**config.mk**
```make
export PLATFORM = asap7
export DESIGN_NAME = wires_module
export DESIGN_NICKNAME = d
export VERILOG_FILES = /design/src/rtl/bomb_pkg.sv /design/src/rtl/wire_debounce.sv /design/src/rtl/wires_module.sv
export SDC_FILE = /design/constraint.sdc
export NUM_CORES = 1
export LEC_CHECK = 0
export BUFFER_PORTS_ARGS = -buffer_cell BUFx4_ASAP7_75t_R
export CAP_MARGIN = 10
export CELL_PAD_IN_SITES_DETAIL_PLACEMENT = 0
export CELL_PAD_IN_SITES_GLOBAL_PLACEMENT = 1
export CORE_UTILIZATION = 40
export CORNER = BC
export CTS_BUF_LIST = BUFx16f_ASAP7_75t_R
export CTS_CLUSTER_DIAMETER = 5
export CTS_CLUSTER_SIZE = 16
export DETAILED_ROUTE_END_ITERATION = 8
export GPL_TIMING_DRIVEN = 0
export PLACE_DENSITY_LB_ADDON = 0.1
export SETUP_SLACK_MARGIN = 15.0
export SYNTH_ARGS = -nofsm -noshare
export SYNTH_HDL_FRONTEND = slang
export SYNTH_HIERARCHICAL = 1
export SYNTH_MINIMUM_KEEP_SIZE = 0
export SYNTH_SLANG_ARGS = --single-unit
```
**constraint.sdc**
```tcl
# times in ps, capacitances in fF
create_clock -name clock -period 231 [get_ports clock]
set_input_delay 46.2 -clock clock [delete_from_list [all_inputs] [get_ports clock]]
set_output_delay 46.2 -clock clock [all_outputs]
set_load 2 [all_outputs]
```
**src/rtl/bomb_pkg.sv**
```systemverilog
// Shared definitions for the bomb puzzle modules: state encodings and the
// version-to-target wire table.
package bomb_pkg;

  localparam int unsigned NUM_WIRES_DEF = 6;
  localparam int unsigned STATE_W       = 2;
  localparam int unsigned VIS_W         = 2;

  localparam logic [1:0] ST_IDLE    = 2'b00;
  localparam logic [1:0] ST_SETUP   = 2'b01;
  localparam logic [1:0] ST_ARMED   = 2'b10;
  localparam logic [1:0] ST_DEFUSED = 2'b11;

  // Wire that must be cut to defuse, selected by the latched puzzle version
  function automatic int unsigned target_idx(input logic [1:0] ver,
                                             input int unsigned num_wires);
    int unsigned idx;
    case (ver)
      2'd0:    idx = 2;
      2'd1:    idx = 0;
      2'd2:    idx = num_wires - 1;
      default: idx = 3;
    endcase
    return idx;
  endfunction

endpackage

```
**src/rtl/wire_debounce.sv**
```systemverilog
// One wire: two-flop synchronizer followed by a stable-count debouncer.
// o_fall pulses for one cycle when the debounced level goes 1 -> 0.
module wire_debounce
  import bomb_pkg::*;
#(
  parameter int unsigned DEBOUNCE_CYCLES = 270000
) (
  input  logic clk,
  input  logic rst_n,
  input  logic i_raw,
  output logic o_level,
  output logic o_fall
);

  localparam int unsigned CNT_W = (DEBOUNCE_CYCLES > 1) ? $clog2(DEBOUNCE_CYCLES + 1) : 1;

  logic             r_sync1;
  logic             r_sync2;
  logic             r_level;
  logic             r_fall;
  logic [CNT_W-1:0] r_cnt;
  logic             w_accept;

  // Accept the new level on the DEBOUNCE_CYCLES-th consecutive differing sample
  assign w_accept = (r_sync2 != r_level) && (r_cnt == CNT_W'(DEBOUNCE_CYCLES - 1));

  always_ff @(posedge clk or negedge rst_n) begin
    if (!rst_n) begin
      r_sync1 <= 1'b1;
      r_sync2 <= 1'b1;
      r_level <= 1'b1;
      r_fall  <= 1'b0;
      r_cnt   <= '0;
    end else begin
      r_sync1 <= i_raw;
      r_sync2 <= r_sync1;
      r_fall  <= w_accept && r_level;
      if (r_sync2 == r_level) begin
        r_cnt <= '0;
      end else if (w_accept) begin
        r_level <= r_sync2;
        r_cnt   <= '0;
      end else begin
        r_cnt <= r_cnt + CNT_W'(1);
      end
    end
  end

  assign o_level = r_level;
  assign o_fall  = r_fall;

endmodule

```
**src/rtl/wires_module.sv**
```systemverilog
// Wires puzzle: debounces each wire, arms once all wires are intact, then
// defuses on a lone cut of the version's target wire and strikes on wrong cuts.
module wires_module
  import bomb_pkg::*;
#(
  parameter int unsigned NUM_WIRES       = NUM_WIRES_DEF,
  parameter int unsigned DEBOUNCE_CYCLES = 270000
) (
  input  logic                 clock,
  input  logic                 reset,
  input  logic                 enable,
  input  logic [7:0]           seed,
  input  logic [NUM_WIRES-1:0] wires_in,
  output logic [VIS_W-1:0]     module_visuals,
  output logic [STATE_W-1:0]   module_state,
  output logic                 ready,
  output logic                 module_defused,
  output logic                 strike
);

  logic [NUM_WIRES-1:0] w_level;
  logic [NUM_WIRES-1:0] w_fall;
  logic [NUM_WIRES-1:0] w_tmask;
  logic                 w_wrong;
  logic                 w_tgt;
  logic                 w_en_rise;
  logic                 w_unused_seed;
  int unsigned          w_tidx;

  logic [1:0] r_state, w_state_nxt;
  logic [1:0] r_vis, w_vis_nxt;
  logic       r_tcut, w_tcut_nxt;
  logic       r_strike, w_strike_nxt;
  logic       r_ready, w_ready_nxt;
  logic       r_defused, w_defused_nxt;
  logic       r_en_prev;
  logic       r_en_valid;

  for (genvar g = 0; g < NUM_WIRES; g++) begin : g_wire
    wire_debounce #(.DEBOUNCE_CYCLES(DEBOUNCE_CYCLES)) u_deb (
      .clk     (clock),
      .rst_n   (reset),
      .i_raw   (wires_in[g]),
      .o_level (w_level[g]),
      .o_fall  (w_fall[g])
    );
  end

  assign w_unused_seed = ^seed[7:2];
  assign w_tidx  = target_idx(r_vis, NUM_WIRES);
  assign w_tmask = (w_tidx < NUM_WIRES) ? (NUM_WIRES'(1) << w_tidx) : '0;
  assign w_wrong = |(w_fall & ~w_tmask);
  assign w_tgt   = |(w_fall & w_tmask);
  // r_en_valid masks the first post-reset sample so a held-high enable is not a rise
  assign w_en_rise = enable && !r_en_prev && r_en_valid;

  always_ff @(posedge clock or negedge reset) begin
    if (!reset) begin
      r_state    <= ST_IDLE;
      r_vis      <= '0;
      r_tcut     <= 1'b0;
      r_strike   <= 1'b0;
      r_ready    <= 1'b0;
      r_defused  <= 1'b0;
      r_en_prev  <= 1'b0;
      r_en_valid <= 1'b0;
    end else begin
      r_state    <= w_state_nxt;
      r_vis      <= w_vis_nxt;
      r_tcut     <= w_tcut_nxt;
      r_strike   <= w_strike_nxt;
      r_ready    <= w_ready_nxt;
      r_defused  <= w_defused_nxt;
      r_en_prev  <= enable;
      r_en_valid <= 1'b1;
    end
  end

  always_comb begin
    w_state_nxt  = r_state;
    w_vis_nxt    = r_vis;
    w_tcut_nxt   = r_tcut;
    w_strike_nxt = 1'b0;
    if (!enable) begin
      w_state_nxt = ST_IDLE;
      w_tcut_nxt  = 1'b0;
    end else begin
      case (r_state)
        ST_IDLE: begin
          if (w_en_rise) begin
            w_state_nxt = ST_SETUP;
            w_vis_nxt   = seed[1:0];
            w_tcut_nxt  = 1'b0;
          end
        end
        ST_SETUP: begin
          if (&w_level) w_state_nxt = ST_ARMED;
        end
        ST_ARMED: begin
          // Once the target went down alongside a wrong cut, defuse is no longer possible
          if (w_wrong) w_strike_nxt = 1'b1;
          if (w_tgt)   w_tcut_nxt   = 1'b1;
          if (w_tgt && !w_wrong && !r_tcut) w_state_nxt = ST_DEFUSED;
        end
        default: ;
      endcase
    end
    w_ready_nxt   = (w_state_nxt == ST_ARMED) || (w_state_nxt == ST_DEFUSED);
    w_defused_nxt = (w_state_nxt == ST_DEFUSED);
  end

  assign module_visuals = r_vis;
  assign module_state   = r_state;
  assign ready          = r_ready;
  assign module_defused = r_defused;
  assign strike         = r_strike;

endmodule
```
==> impl_metrics.toml, run 1 <==
[timing]
fmax_mhz = 4990
tns_ps = 0
setup_viol = 0
rsz0062_at_grt = "no"
hold_viol_final = 0
min_period_ps = 200
period_share = 0.867
finClkSkew_ps = 5.46
finalMaxSlewViolations = 0
tightest_slew_ps = 129
slew_headroom = 0.596

[hold_path]
hold_end = "g_wire[0].u_deb/r_sync1"
min_from = "wires_in[0]"
hold_depth = 1
hp-class = "primary input to flop"

[worst_setup_path]
path_max_fanout = 10
required_ps = 261
crit_type = "flop to flop"
path_cells = "OR4x1 -> OR3x2 -> BUFx6f -> OAI21x1 -> OA211x2"
crit_path_max_incr_delay_ps = 54
end_kind = "flop"
cp-start-kind = "flop"
rrSetupSlack_ps = 31
regToRegStartpoint = "g_wire[5].u_deb/r_cnt[4]"
rr_worst_depth = 5
timing.rr.end = "g_wire[5].u_deb/r_cnt[13]"
slowest_stage = "DFFASRHQNx1"
cp.arrival_ps = 230

[cts]
cts_buffer_depth = 2
cts-root-buf = "BUFx16f"
cts_sinks = 147
cts.reportedPaths.clkPinSlew_ps = 10
htree_levels = 4
insertion_delay_ps = 48
cts_tree = "done"
numCtsBuffers = 17

[floorplanning]
coreArea_um2 = 258
chipWidth_um = 18.2
start_util = 0.409
boundaryPins = 24
die-height_um = 18.2
rows = 59
design.die.area_um2 = 333

[finish]
antenna_cells = 0
drive_above_1_share = 0.305
final_cell_mix = "TIEHIx1 (148), DFFASRHQNx1 (147), NAND2x1 (71), OAI21x1 (49), INVx1 (42)"
layout_commonest_cell = "TIEHIx1"
syn_to_final_growth_pct = 17.7
fin_util = 0.482
fin_nets = 848
final_cells = 961

[synthesis]
synth_area_um2 = 106
ys_types = 28
synthCells = 648
ys_ff_latch = 147
synth_warnings = 38
synth_top_area_share = 0.528
ys_seq_area_frac = 0.528
synth_top_area_cell = "DFFASRHQNx1"
synthTopCellsByArea = "DFFASRHQNx1 (53%), NAND2x1 (5.9%), OAI21x1 (5.4%)"
syn_avg_cell_area_um2 = 0.163

[power_and_ir_drop]
powerDensity_nw_per_um2 = 15000
ir_drop_v = 0.00936
p_leak_nw = 59.9

[place]
io_buffers = 17
dp.cells = 924
gp_congestion = 0.522
dp.final_hpwl_mm = 1.23

[status]
status = "finished clean"

[grt]
grt_max_degree = 148
grt_overflow = 0
grt_usage = 0.0668
grt_pass1_wl_mm = 3.04
grt_pass1_vias = 6401

[drt]
wirelength_mm = 1.80
vias = 6792
via_per_inst = 7.07
drt-initial-drc-count = 143
detail-route-antenna-nets = 0
drc = 0
detail_route.wl_per_cell_um = 1.87
firstDrtPassIters = 3

[flow_run]
drv_cap = 0
-- routing by layer --
layer  up-vias  share of wire  GRT usage  routed length, µm
M7           -              0          0                  0
M6           0              0          0                  0
M5           0          0.014     0.0167                 26
M4          21          0.048     0.0179                 86
M3         209           0.52      0.138                942
M2        4033           0.41      0.154                745
M1        2529              -          -                  -
-- worst max-delay path, delay by kind of cell, from the launching register on --
| family | cells | cell delay [ps] |
|---|---|---|
| flip-flops | 1 | 54 |
| buffers and inverters | 1 | 20 |
| AO/OA/AOI/OAI | 2 | 31 |
| AND/OR/NAND/NOR | 2 | 76 |
-- synth_stat cells (all sizes together) --
master,instances
OR5,30
DFFASRHQN,147
BUF,13
OA21,17
AND2,25
AOI21,2
NOR2,6
OAI21,49
OR2,24
AND3,62
OR4,33
INV,42
TIEHI,7
OA211,33
NAND2,71
AND4,4
AO21,3
OR3,56
XOR2,24
-- worst max-delay path by stage --
stage                                   from                        end  slack (ps)  cells past startpoint
floorplan           g_wire[0].u_deb/r_cnt[4]  g_wire[0].u_deb/r_cnt[18]          48                      5
global placement                       reset    g_wire[5].u_deb/r_sync1          23                      1
detailed placement                     reset    g_wire[2].u_deb/r_sync1          18                      1
CTS                                    ready            module_state[1]          17                      3
global route        g_wire[5].u_deb/r_cnt[4]  g_wire[5].u_deb/r_cnt[16]          25                      5
finish              g_wire[5].u_deb/r_cnt[4]  g_wire[5].u_deb/r_cnt[13]          31                      5
-- report_power, final --
group / total (mW) / leakage [nW] / internal [mW] / switching (mW)
registers: 0.607 / 15.1 / 0.584 / 0.0228
clock network: 1.13 / 6.13 / 0.694 / 0.433
logic: 0.127 / 38.7 / 0.0515 / 0.0755
-- layout make-up --
type | instances | area [µm²]
plain buffers | 13 | 1.39
flip-flops and latches | 147 | 55.7
repair buffers | 23 | 2.68
well taps | 118 | 3.44
clock buffers | 17 | 5.45
inverters | 42 | 1.91
fillers | 1282 | 134
tie cells | 148 | 6.47
multi-input cells | 439 | 46.3
clock inverters | 14 | 0.933
-- kinds of logic after synthesis --
kind of cell	share of synthesized area
buffers and inverters	0.0312
AOI/OAI and AO/OA	0.112
xor gates and xnor gates	0.0364
DFF	0.528
and+or+nand+nor	0.290
other	0.00290
-- sequential cells by signal, summed over array words and instances, names as in the netlist --
signal and flops:
g_wire.u_deb/r_cnt 114, g_wire.u_deb/o_fall 6, g_wire.u_deb/o_level 6, g_wire.u_deb/r_sync1 6, g_wire.u_deb/r_sync2 6, module_visuals 2, module_defused 1, module_state 1
r_en_prev 1, r_en_valid 1, r_tcut 1, ready 1, strike 1
-- per-stage QoR --
step                      area (µm²)  hold WS [ps]  setup slack [ps]  power, mW
final                            124          4.44              30.7       1.86
after floorplan                  112          20.4              47.7      0.698
after CTS                        124        0.0733              16.8       1.87
after detailed placement         117          31.7              18.0      0.739
after global routing             124          1.31              25.0       1.92
after global placement           117          31.6              22.5      0.738
-- repair_timing --
item                                    CTS  global route
hold buffers                              3             0
setup buffers                             0             1
hold endpoints to repair                  3             0
gates resized for setup                   0             0
endpoints found under the setup margin    0             1
No activity file was read; power rests on OpenSTA's default activity.
==> run 2, diff against run 1 <==
--- a/config.mk
+++ b/config.mk
@@ -19,7 +19,6 @@
 export PLACE_DENSITY_LB_ADDON = 0.1
 export SETUP_SLACK_MARGIN = 15.0
+export SLEW_MARGIN = 0
 export SYNTH_ARGS = -nofsm -noshare
 export SYNTH_HDL_FRONTEND = slang
-export SYNTH_HIERARCHICAL = 1
-export SYNTH_MINIMUM_KEEP_SIZE = 0
 export SYNTH_SLANG_ARGS = --single-unit
--- a/constraint.sdc
+++ b/constraint.sdc
@@ -3,3 +3,3 @@
 set_input_delay 46.2 -clock clock [delete_from_list [all_inputs] [get_ports clock]]
 set_output_delay 46.2 -clock clock [all_outputs]
-set_load 2 [all_outputs]
+set_load 0.5 [all_outputs]
==> run 2 against run 1 <==
  * Setup slack got worse by 17 ps
  * Critical path depth increased by 1
  * Synthesized cell count decreased by 4.2%
  * Fmax decreased by 8.0%
  * Design area decreased by 0.11%
==> impl_metrics.toml, run 2 <==
[worst_setup_path]
cp-start-kind = "flop"
path_max_fanout = 6
required_ps = 262
cp.arrival_ps = 248
end_kind = "flop"
crit_type = "flop to flop"

[timing]
slew_headroom = 0.656
setup_viol = 0
rsz0062_at_grt = "yes"
finClkSkew_ps = 9.95
tns_ps = 0
tightest_slew_ps = 110
min_period_ps = 218
hold_viol_final = 0
finalMaxSlewViolations = 0
period_share = 0.942
worst_slack_ps = 13.4
whs_ps = 5.94
fmax_mhz = 4600

[finish]
final_cell_mix = "TIEHIx1 (148), DFFASRHQNx1 (147), AND3x1 (85), NAND2x1 (63), BUFx3 (48)"
fillCellCount = 1255
fin_nets = 876
fin_util = 0.503
syn_to_final_growth_pct = 23.7
layout_commonest_cell = "TIEHIx1"
drive_above_1_share = 0.266
antenna_cells = 0
largest_register = "g_wire.u_deb.r_cnt"
design_area_um2 = 124
final_cells = 988
largest_register_ffs = 114

[floorplanning]
chipWidth_um = 17.8
coreArea_um2 = 247
design.die.area_um2 = 318
start_util = 0.406
boundaryPins = 24
die-height_um = 17.8
rows = 58

[drt]
drt-m2-wl_um = 720
vias = 6481
wl_m4_um = 72
via_per_inst = 6.56
wl_m3_um = 890
detail_route.wl_per_cell_um = 1.74
drt-initial-drc-count = 107
drc = 0
wirelength_mm = 1.72
detail-route-antenna-nets = 0
firstDrtPassIters = 4

[grt]
grt_pass1_wl_mm = 2.86
grt_pass1_vias = 6141
grt_usage = 0.0672
grt_max_degree = 148
grt_overflow = 0

[flow_run]
drv_cap = 0

[synthesis]
synthFlopType = "DFFASRHQNx1"
synth_warnings = 1
ys_ff_latch = 147
yosysMostFrequentCell = "DFFASRHQNx1"
async_reset_ff_frac = 1.00
ys_types = 26
synth_area_um2 = 100
syn_avg_cell_area_um2 = 0.162
synth_top_area_share = 0.555
netlist_top_cells_count = "DFFASRHQNx1 (147), AND3x1 (85), NAND2x1 (63)"
synthCells = 621
ys_seq_area_frac = 0.555
synthTopCellsByArea = "DFFASRHQNx1 (56%), AND3x1 (7.4%), NAND2x1 (5.5%)"
synth_top_area_cell = "DFFASRHQNx1"

[cts]
htree_levels = 4
cts-root-buf = "BUFx16f"
cts_sinks = 147
cts_buffer_depth = 2
numCtsBuffers = 17
insertion_delay_ps = 51
cts_tree = "done"
cts.reportedPaths.clkPinSlew_ps = 10

[place]
dp_slack_ps = -19.2
dp.cells = 901
io_buffers = 17
gp_congestion = 0.516
dp.final_hpwl_mm = 1.11
placed_area_um2 = 112

[status]
status = "finished clean"

[power_and_ir_drop]
powerDensity_nw_per_um2 = 15300
ir_drop_v = 0.00916
p_total_mw = 1.90
p_leak_nw = 62.0

[hold_path]
hp-class = "primary input to flop"
run 2: changes by cell type after synthesis, moves of 13 or more:
cell	change
AND3x1	+59
AND3x2	-35
AND2x2	+25
OA211x2	-25
OAI21x1	-22
OR3x2	-18
OR5x1	-14
AND4x1	+13
run 2: worst max-delay path: stages (launching register included):
cell and delay [ps]:
DFFASRHQNx1 43, OR5x1 38, OR4x2 35, OR5x1 27, BUFx3 18, XOR2x2 24, AND2x2 14
run 2: cell type report:
type | instances | area, µm² | area share
timing repair buffer | 72 | 7.12 | 0.0573
multi-input combinational | 415 | 41.7 | 0.336
sequential | 147 | 55.7 | 0.449
clock buffer | 17 | 5.45 | 0.0439
clock inverter | 15 | 1.12 | 0.00904
tap | 116 | 3.38 | 0.0272
buffer | 14 | 1.28 | 0.0103
inverter | 44 | 1.92 | 0.0155
tie | 148 | 6.47 | 0.0521
run 2: path summary, 6_finish.rpt:
check / endpoint / from / slack [ps] / cells past startpoint
max: g_wire[0].u_deb.r_cnt[16] / g_wire[0].u_deb.r_cnt[1] / 13 / 6
min: g_wire[3].u_deb.r_sync1 / wires_in[3] / 6 / 1
max reg2reg: g_wire[0].u_deb.r_cnt[16] / g_wire[0].u_deb.r_cnt[1] / 13 / 6
min reg2reg: g_wire[2].u_deb.r_sync2 / g_wire[2].u_deb.r_sync1 / 28 / 1
max in group asynchronous: g_wire[1].u_deb.r_sync1 / reset / 87 / 3
min in group asynchronous: g_wire[3].u_deb.r_cnt[6] / reset / 12 / 1
run 2: layer usage:
layer  up-vias  track usage  part of all wire
M7           -            0                 0
M6           0            0                 0
M5           0       0.0200             0.019
M4          22       0.0177             0.042
M3         188        0.139              0.52
M2        3790        0.153              0.42
M1        2481            -                 -
run 2: logic make-up after synthesis:
logic type             count (synthesis)  share of synthesized area
flip-flops                           147                      0.555
AO/OA/AOI/OAI                         55                     0.0613
buffers and inverters                 58                     0.0295
XOR/XNOR                              34                     0.0543
other                                  1                   0.000436
AND/OR/NAND/NOR                      326                      0.299
run 2: report_power, final:
group	internal, mW	switching [mW]	total [mW]
clock network	0.702	0.448	1.15
registers	0.584	0.0147	0.599
logic	0.0667	0.0869	0.154
total	1.35	0.550	1.90
run 2: what timing repair did:
item | in CTS | in global routing
hold buffers | 4 | 0
endpoints found under the setup margin | 37 | 14
pin swaps | 16 | 11
endpoints found under the hold margin | 4 | 0
gates resized for setup | 4 | 2
setup buffers | 38 | 11
==> run 3, diff against run 2 <==
CORE_UTILIZATION = 50   (was 40)
GPL_TIMING_DRIVEN = not set   (was 0)
==> run 3 against run 2 <==
  * Utilization rose by 12 points
  * Total power fell by 2.0%
  * Via count fell by 1.0%
  * Sequential power barely moved
  * Sequential cell count did not move
  * Die area fell by 18%
  * Clock power barely moved
  * Setup slack improved by 1.1 ps
  * Final cell count fell by 2.0%
  * Count of clock-buffer cells in the layout did not move
  * Largest cell class unchanged
  * Largest power group unchanged
  * Highest routed layer unchanged
==> impl_metrics.toml, run 3 (synthesis results as in run 2) <==
[drt]
via_per_inst = 6.63
vias = 6413
detail-route-antenna-nets = 0
drt-initial-drc-count = 167
firstDrtPassIters = 4
wirelength_mm = 1.64
drc = 0
detail_route.wl_per_cell_um = 1.69

[timing]
hold_viol_final = 0
worst_slack_ps = 14.5
finClkSkew_ps = 5.53
finalMaxSlewViolations = 0
tns_ps = 0
min_period_ps = 217
period_share = 0.937
tightest_slew_ps = 95.3
slew_headroom = 0.702
setup_viol = 0
rsz0062_at_grt = "yes"
whs_ps = 5.32
fmax_mhz = 4620

[power_and_ir_drop]
ir_drop_v = 0.00900
powerDensity_nw_per_um2 = 15200
p_leak_nw = 60.1

[floorplanning]
design.die.area_um2 = 261
boundaryPins = 24
coreArea_um2 = 198
die-height_um = 16.2
start_util = 0.507
rows = 52
chipWidth_um = 16.2

[grt]
grt_usage = 0.0795
grt_overflow = 0
grt_max_degree = 33
grt_pass1_vias = 6148
grt_pass1_wl_mm = 2.77

[status]
status = "finished clean"

[hold_path]
hp-class = "primary input to flop"

[place]
dp_slack_ps = 7.39
dp.final_hpwl_mm = 1.19
io_buffers = 17
gp_congestion = 0.562

[cts]
cts_buffer_depth = 2
insertion_delay_ps = 47
numCtsBuffers = 17
cts_sinks = 147
cts.reportedPaths.clkPinSlew_ps = 9
htree_levels = 4
cts-root-buf = "BUFx16f"
cts_tree = "done"

[worst_setup_path]
end_kind = "flop"
crit_type = "flop to flop"
cp.arrival_ps = 247
required_ps = 262
cp-start-kind = "flop"
path_max_fanout = 6

[finish]
fin_nets = 870
layout_commonest_cell = "TIEHIx1"
final_cell_mix = "TIEHIx1 (148), DFFASRHQNx1 (147), AND3x1 (85), NAND2x1 (63), BUFx3 (57)"
drive_above_1_share = 0.262
syn_to_final_growth_pct = 22.1
largest_register = "g_wire.u_deb.r_cnt"
antenna_cells = 0
largest_register_ffs = 114

[flow_run]
drv_cap = 0
run 3: cell count changes in the layout (fill, tap and decap cells not counted), sizes merged:
cell / previous run / this run
BUF: 103 / 97
INV: 59 / 57
run 3: stage by stage:
stage	utilization	cell area [µm²]	power [mW]	cells
after floorplan	-	107	0.699	768
after global placement	0.582	115	0.754	927
after detailed placement	0.582	115	0.756	927
after CTS	0.619	123	1.88	968
after global routing	0.619	123	1.92	968
final	0.619	123	1.87	968
run 3: final cells by class:
cell class | instances | area, µm²
flip-flops and latches | 147 | 55.7
clock inverters | 13 | 0.875
inverters | 44 | 1.92
multi-input cells | 415 | 41.7
repair buffers | 80 | 7.38
tie cells | 148 | 6.47
well taps | 104 | 3.03
clock buffers | 17 | 5.45
fillers | 1034 | 75.4
run 3: worst paths after layout:
path,slack (ps),end,start,depth (start not counted)
worst min-delay path,5,g_wire[0].u_deb.r_sync1,wires_in[0],1
min in group asynchronous,13,g_wire[1].u_deb.r_cnt[0],reset,1
max in group asynchronous,130,g_wire[4].u_deb.r_cnt[17],reset,3
worst max-delay path,14,g_wire[0].u_deb.r_cnt[14],g_wire[0].u_deb.r_cnt[4],6
worst min register to register,30,g_wire[0].u_deb.r_sync2,g_wire[0].u_deb.r_sync1,1
worst max register to register,14,g_wire[0].u_deb.r_cnt[14],g_wire[0].u_deb.r_cnt[4],6
run 3: routing by layer:
metal | wire length [µm] | global-route usage
M2 | 650 | 0.181
M3 | 870 | 0.165
M4 | 83 | 0.0215
M5 | 32 | 0.0223
M6 | 0 | 0
M7 | 0 | 0
run 3: repair_timing:
action	4_1_cts	5_1_grt
endpoints found under the hold margin	3	0
pin swaps	5	7
setup buffers	8	0
hold buffers	3	0
setup endpoints to repair	9	11
resized for setup	2	0
run 3: critical path, cell delays in order, from the launching register on:
cell	delay, ps
DFFASRHQNx1	42
OR5x1	38
OR4x2	34
BUFx3	18
OR3x1	28
XOR2x2	27
AND2x2	14
run 3: report_power, final:
part | internal (mW) | total [mW] | switching (mW) | leakage (nW)
clock network | 0.692 | 1.12 | 0.425 | 6.10
logic | 0.0637 | 0.150 | 0.0859 | 39.0
registers | 0.584 | 0.599 | 0.0146 | 15.1
